$ cat src/rtl/encoder_8to3.sv
// encoder_8to3 - registered 8-to-3 priority encoder with enable.
//
// Compacts an 8-bit request vector into the 3-bit index of its highest set
// bit. Multi-hot inputs resolve to the highest index. All outputs are
// registered, so the latency is 1 cycle, and they clear asynchronously on reset.
//
// Parameters:
//   HOLD_ON_DISABLE  0: y is cleared while en is low
//                    1: y keeps its last value while en is low
//                    In both cases valid is cleared while en is low.
//
// Optional feature (macro ENCODER_ONEHOT_CHECK_EN):
//   When defined, the design adds a registered err output. err is 1 when an
//   enabled request has more than one bit set.
//
// Ports:
//   clk    in   rising-edge clock
//   rst_n  in   asynchronous active-low reset
//   i      in   [7:0] request vector; bit k is request k
//   en     in   encode enable, active high
//   y      out  [2:0] index of the highest set bit of i (registered)
//   err    out  multi-hot flag (only with ENCODER_ONEHOT_CHECK_EN)
//   valid  out  y reflects an enabled, non-zero request (registered)
module encoder_8to3 #(
  parameter bit HOLD_ON_DISABLE = 1'b0
) (
  input  logic       clk,
  input  logic       rst_n,
  input  logic [7:0] i,
  input  logic       en,
  output logic [2:0] y,
`ifdef ENCODER_ONEHOT_CHECK_EN
  output logic       err,
`endif
  output logic       valid
);

  logic [2:0] idx;
  logic       any_req;

  // Ascending scan: a later (higher) set bit overwrites an earlier one, so the
  // highest set bit wins.
  always_comb begin
    idx = 3'd0;
    for (int k = 0; k < 8; k++) begin
      if (i[k]) idx = 3'(k);
    end
  end

  assign any_req = |i;

  always_ff @(posedge clk or negedge rst_n) begin
    if (!rst_n) begin
      y     <= 3'd0;
      valid <= 1'b0;
    end else begin
      valid <= en & any_req;
      if (en)                   y <= idx;  // i == 0 gives idx 0, so y reads 000
      else if (!HOLD_ON_DISABLE) y <= 3'd0;
    end
  end

`ifdef ENCODER_ONEHOT_CHECK_EN
  logic multi_hot;

  // Clearing the lowest set bit leaves a non-zero value only when two or
  // more bits were set.
  assign multi_hot = |(i & (i - 8'd1));

  always_ff @(posedge clk or negedge rst_n) begin
    if (!rst_n) err <= 1'b0;
    else        err <= en & multi_hot;
  end
`endif

endmodule

$ cat config.mk
export PLATFORM = ihp-sg13g2
export DESIGN_NAME = encoder_8to3
export DESIGN_NICKNAME = d
export VERILOG_FILES = /design/src/rtl/encoder_8to3.sv
export SDC_FILE = /design/constraint.sdc
export NUM_CORES = 1
export LEC_CHECK = 0
export BUFFER_PORTS_ARGS = -buffer_cell sg13g2_buf_2
export CORE_AREA = 20 20 83 86
export CTS_BUF_LIST = sg13g2_buf_2
export DETAILED_ROUTE_END_ITERATION = 16
export DIE_AREA = 0 0 103 106
export HOLD_SLACK_MARGIN = 0.08
export PLACE_DENSITY = 0.3
export SLEW_MARGIN = 20
export SYNTH_ARGS = -nofsm -noshare
export SYNTH_HDL_FRONTEND = slang
export SYNTH_SLANG_ARGS = --single-unit
$ cat constraint.sdc
create_clock -name clk -period 1 [get_ports clk]
set_input_delay 0.3 -clock clk [delete_from_list [all_inputs] [get_ports clk]]
set_output_delay 0.3 -clock clk [all_outputs]
set_load 0.01 [all_outputs]
==> results.toml, run 1 <==
[clock_tree]
cts_resized = 0
path_clk_slew_ps = 30
cts_tree = "done"
ctsHoldBuffers = 0
clk_path_buf_depth = 2
root_buffer = "buf_2"
cts.sinks = 4
htree_levels = 1
numCtsBuffers = 3
cts_setup_buffers = 0

[critical_path]
critical_path_class = "reg -> out"
path_cells = "buf_2"
path_delay_family = "flip-flops"
worst_setup_path_end_kind = "output port"
critPathMaxFanout = 1
slowest_stage = "dfrbpq_1"
crit_cells = 1
required_ps = 700
critPathLaunchType = "flip-flop"
critPathArrivalTime_ps = 380
crit_path_max_incr_delay_ps = 170
critPathBufInv = 1

[sta]
fin_tns_setup_ps = 0
finalSetupViolCount = 0
setup_slack_ps = 319
timing.fmax_ghz = 1.47
drv_fanout = 0
tightest_slew_ps = 156
min_period_ps = 681
drv_slew = 0
hold_violations = 0
fin_crit_sh_pct = 68.1
rsz0062_at_grt = "no"
maxSlewHeadroom_pct = 93.8

[synth]
synth_seq_cells = 4
synth_compound_area_share_pct = 16.6
synth_top_area_share_pct = 57.8
netlist_instances = 19
synthFlopType = "dfrbpq_1"
synth_cell_type_count = 11
synth_seq_area_share_pct = 57.8
synth_top_cell_by_area = "dfrbpq_1"
yosys_warnings = 1
syn-cell-area_um2 = 339
synth.most_common_cell = "dfrbpq_1"
synth-simple-area-share_pct = 22.5
synth_area_per_cell_um2 = 17.9
synth_xor_area_share_pct = 0
netlist_top_cells_area = "dfrbpq_1 (58%), a21oi_1 (8.0%), nor2_2 (6.4%), o21ai_1 (5.3%), nand2b_2 (4.3%)"
synth_nets = 30
synth_comb_area_leader = "simple AND/OR/NAND/NOR gates"
synth.area.mux_share_pct = 0
ys_top_cells_by_count = "dfrbpq_1 (4), a21oi_1 (3), inv_1 (2), nor2_2 (2), o21ai_1 (2)"

[pwr]
p_per_area_mw_per_mm2 = 738
power_w = 0.000364
cell_internal_pwr_w = 0.000305
p_clk_share_pct = 26.5
ir_worst_vdd_mv = 0.486
power_switching_share_pct = 16.3
p_sw_w = 0.0000592
p_leak_nw = 206
p_seq_share_pct = 61.9
power_frac_comb_pct = 11.6

[die]
die_h_um = 106
rows = 16
initial_core_util_pct = 8.99
n_tap_cell = 0
core_mm2 = 0.00377
io_pins = 15
die_width_um = 103
die_area_mm2 = 0.0109

[finish]
finalNonFillerCells = 36
fillers = 291
multi_input_area_um2 = 132
layout.nets = 49
drive_gt1_share_pct = 58.3
fin_util_pct = 13.1
antenna_cells = 0
areaGrowthSynthToFinish_pct = 45.5
seq_area_um2 = 196

[placement]
dp_slack_ps = 220
place_inst = 33
gp_congestion = 0.553
io_buffers = 14

[min_path]
hp-class = "in -> async"

[global_route]
grt_max_degree = 5
grt_pass1_vias = 218
antenna_found_initial = 0
grt_pass1_wl_um = 1400
gr-total-overflow = 0
grt_usage_pct = 1.37

[detailed_routing]
final_antenna_net_count = 0
vias_per_cell = 5.14
avgRoutedWirePerCell_um = 25.3
vias = 185
drcViolationCount = 0
routed_wl_um = 909
drtIter0Drc = 9
first_pass_iters = 3

[run_status]
outcome = "finished clean"

[run]
cap_violations = 0
## metrics by stage
stage	hold WS, ps	area [um^2]
final	356	494
after global routing	352	494
after CTS	354	494
after floorplan	397	339
after global placement	504	466
after detailed placement	497	466
## registers in the layout (all words and copies together), names as in the netlist
register	flops
valid	1
y	3
## power by group through the flow
stage,registers [W],clock network [W],logic (W)
finish,0.000225,0.0000966,0.0000423
global route,0.000226,0.000111,0.0000471
CTS,0.000225,0.000101,0.0000437
detailed placement,0.000227,0,0.0000436
global placement,0.000227,0,0.0000444
floorplan,0.000230,0,0.0000117
## metal layers
| metal | routed length, um | vias to the layer above | global-route usage (%) |
|---|---|---|---|
| Metal5 | 0 | - | 0 |
| Metal4 | 0 | 0 | 0 |
| Metal3 | 634 | 0 | 3.09 |
| Metal2 | 275 | 83 | 2.21 |
| Metal1 | - | 102 | - |
## cell type report
| type | count | share of cell area [%] |
|---|---|---|
| Sequential cell | 4 | 39.7 |
| Multi-Input combinational cell | 13 | 26.8 |
| Timing Repair Buffer | 14 | 25.7 |
| Clock buffer | 3 | 5.51 |
| Inverter | 2 | 2.21 |
## cell usage in the layout, fill, tap and decap left out
cell	n
a21oi_1	3
a22oi_1	1
and2_1	1
buf_2	17
dfrbpq_1	4
inv_1	2
nand2b_2	1
nor2_1	1
nor2_2	2
nor2b_2	1
nor4_1	1
o21ai_1	2
## path summary, 6_finish.rpt
check | start | endpoint | slack (ps)
setup / recovery | y[1]$_DFF_PN0_ | y[1] | 320
hold / removal | rst_n | y[2]$_DFF_PN0_ | 360
max in group asynchronous | rst_n | valid$_DFF_PN0_ | 620
min in group clk | en | y[1]$_DFF_PN0_ | 360
## logic make-up (layout without fill, tap and decap cells)
| logic type | count (synthesis) | after routing |
|---|---|---|
| buffers and inverters | 2 | 19 |
| AO/OA/AOI/OAI | 6 | 6 |
| flip-flops | 4 | 4 |
| AND/OR/NAND/NOR | 7 | 7 |
(Power assumes the default switching activity.)
==> run 2, diff against run 1 <==
--- a/config.mk
+++ b/config.mk
@@ -5,6 +5,7 @@
 export SDC_FILE = /design/constraint.sdc
 export NUM_CORES = 1
 export LEC_CHECK = 0
+export ABC_AREA = 1
 export BUFFER_PORTS_ARGS = -buffer_cell sg13g2_buf_2
 export CORE_AREA = 20 20 83 86
 export CTS_BUF_LIST = sg13g2_buf_2
==> constraint.sdc (replaced) <==
create_clock -name clk -period 0.8 [get_ports clk]
set_input_delay 0.24 -clock clk [delete_from_list [all_inputs] [get_ports clk]]
set_output_delay 0.24 -clock clk [all_outputs]
set_load 0.01 [all_outputs]
==> run 2 against run 1 <==
  * Critical path depth unchanged
  * First-iteration DRC count fell by 89%
  * Utilization rose by 1.0 points
  * Count of clock-buffer cells in the layout unchanged
  * Die area stayed put
  * Synthesized cell count grew 32%
  * Setup slack got worse by 140 ps
  * Final area up 7.7%
  * Sequential power increased by 25%
  * Wire length up 3.5%
==> results.toml, run 2 <==
[run_status]
outcome = "finished clean"

[clock_tree]
htree_levels = 1
clk_path_buf_depth = 2
numCtsBuffers = 3
ctsHoldBuffers = 0
cts_resized = 0
cts_tree = "done"
path_clk_slew_ps = 30
cts_setup_buffers = 0
cts.sinks = 4
root_buffer = "buf_2"

[synth]
synth_compound_area_share_pct = 11.1
netlist_top_cells_area = "dfrbpq_1 (52%), nand2_2 (14%), inv_1 (8.7%), nor2_1 (5.8%), a21oi_1 (4.8%)"
synth_top_cell_by_area = "dfrbpq_1"
synth_top_area_share_pct = 51.9
synth_seq_cells = 4
synthFlopType = "dfrbpq_1"
synth_xor_area_share_pct = 0
synth.area.mux_share_pct = 0
synth_area_per_cell_um2 = 15.1
ys_top_cells_by_count = "inv_1 (6), nand2_2 (5), dfrbpq_1 (4)"
yosys_warnings = 1
syn-cell-area_um2 = 377
netlist_instances = 25
synth_cell_type_count = 10
synth_seq_area_share_pct = 51.9
synth-simple-area-share_pct = 25.5
synth.most_common_cell = "inv_1"
synth_nets = 36
synth_comb_area_leader = "simple AND/OR/NAND/NOR gates"

[run]
cap_violations = 0

[critical_path]
critPathArrivalTime_ps = 380
worst_setup_path_end_kind = "output port"
critPathLaunchType = "flip-flop"
required_ps = 560
crit_path_max_incr_delay_ps = 170
critPathBufInv = 1
critPathMaxFanout = 1
path_delay_family = "flip-flops"
critical_path_class = "reg -> out"
crit_cells = 1
slowest_stage = "dfrbpq_1"
path_cells = "buf_2"

[die]
io_pins = 15
core_mm2 = 0.00377
initial_core_util_pct = 10.0
die_h_um = 106
die_area_mm2 = 0.0109
n_tap_cell = 0
rows = 16
die_width_um = 103

[pwr]
p_per_area_mw_per_mm2 = 855
p_leak_nw = 203
ir_worst_vdd_mv = 3.16

[sta]
fin_tns_setup_ps = 0
tightest_slew_ps = 145
drv_slew = 0
rsz0062_at_grt = "no"
fin_crit_sh_pct = 77.8
whs_ps = 288
maxSlewHeadroom_pct = 94.2
hold_violations = 0
drv_fanout = 0
timing.fmax_ghz = 1.61
finalSetupViolCount = 0
min_period_ps = 622

[global_route]
grt_usage_pct = 1.33
antenna_found_initial = 0
grt_max_degree = 5
grt_pass1_wl_um = 1360
gr-total-overflow = 0
grt_pass1_vias = 226

[detailed_routing]
routed_wl_um = 941
vias_per_cell = 4.40
final_antenna_net_count = 0
drtIter0Drc = 1
drcViolationCount = 0
first_pass_iters = 2
vias = 185
avgRoutedWirePerCell_um = 22.4

[min_path]
worstHoldPathCells = 3
min_to = "y[0]$_DFF_PN0_"
hp-class = "in -> reg"
min_from = "i[7]"

[finish]
top_regs = "y: 3 flops, valid: 1 flops"
areaGrowthSynthToFinish_pct = 40.9
largest_reg_flops = 3
largest-register = "y"
layout_common_cells = "buf_2 (17), inv_1 (6), nand2_2 (5)"
fin_util_pct = 14.1
layout.nets = 55
antenna_cells = 0
drive_gt1_share_pct = 57.1
layout_commonest_cell = "buf_2"
finalNonFillerCells = 42

[placement]
place_inst = 39
gp_congestion = 0.521
dp_hpwl_um = 852
io_buffers = 14
## run 2: cell type report
type / count / area (um^2)
flip-flops and latches: 4 / 196
multi-input cells: 14 / 138
inverters: 7 / 43.5
clock buffers: 3 / 27.2
repair buffers: 14 / 127
fillers: 291 / 3240
## run 2: kinds of logic (layout without fill, tap and decap cells)
| family | count (synthesis) | in the layout |
|---|---|---|
| AO/OA/AOI/OAI | 4 | 4 |
| buffers and inverters | 7 | 24 |
| flip-flops | 4 | 4 |
| AND/OR/NAND/NOR | 10 | 10 |
## run 2: worst max path at each step
stage | start | to
finish | y[1]$_DFF_PN0_ | y[1]
global route | y[1]$_DFF_PN0_ | y[1]
CTS | y[1]$_DFF_PN0_ | y[1]
detailed placement | i[2] | valid$_DFF_PN0_
global placement | i[2] | y[0]$_DFF_PN0_
floorplan | i[2] | y[0]$_DFF_PN0_
## run 2: metal layers
layer / GRT usage (%) / wire [um] / vias to the layer above
Metal5: 0 / 0 / -
Metal4: 0 / 0 / 0
Metal3: 2.86 / 562 / 0
Metal2: 2.34 / 379 / 73
Metal1: - / - / 112
## run 2: stage by stage
step           instance area (um^2)  worst slack [ps]  power (W)
2_1_floorplan                   377               199   0.000305
6_report                        532               178   0.000455
3_3_place_gp                    504              82.4   0.000341
3_5_place_dp                    504              70.0   0.000340
4_1_cts                         532               164   0.000460
5_1_grt                         532               151   0.000471
## run 2: power breakdown
group / internal [W] / total, W / switching [W]
Combinational: 0.0000274 / 0.0000558 / 0.0000283
Sequential: 0.000279 / 0.000281 / 0.00000167
Clock: 0.0000729 / 0.000118 / 0.0000453
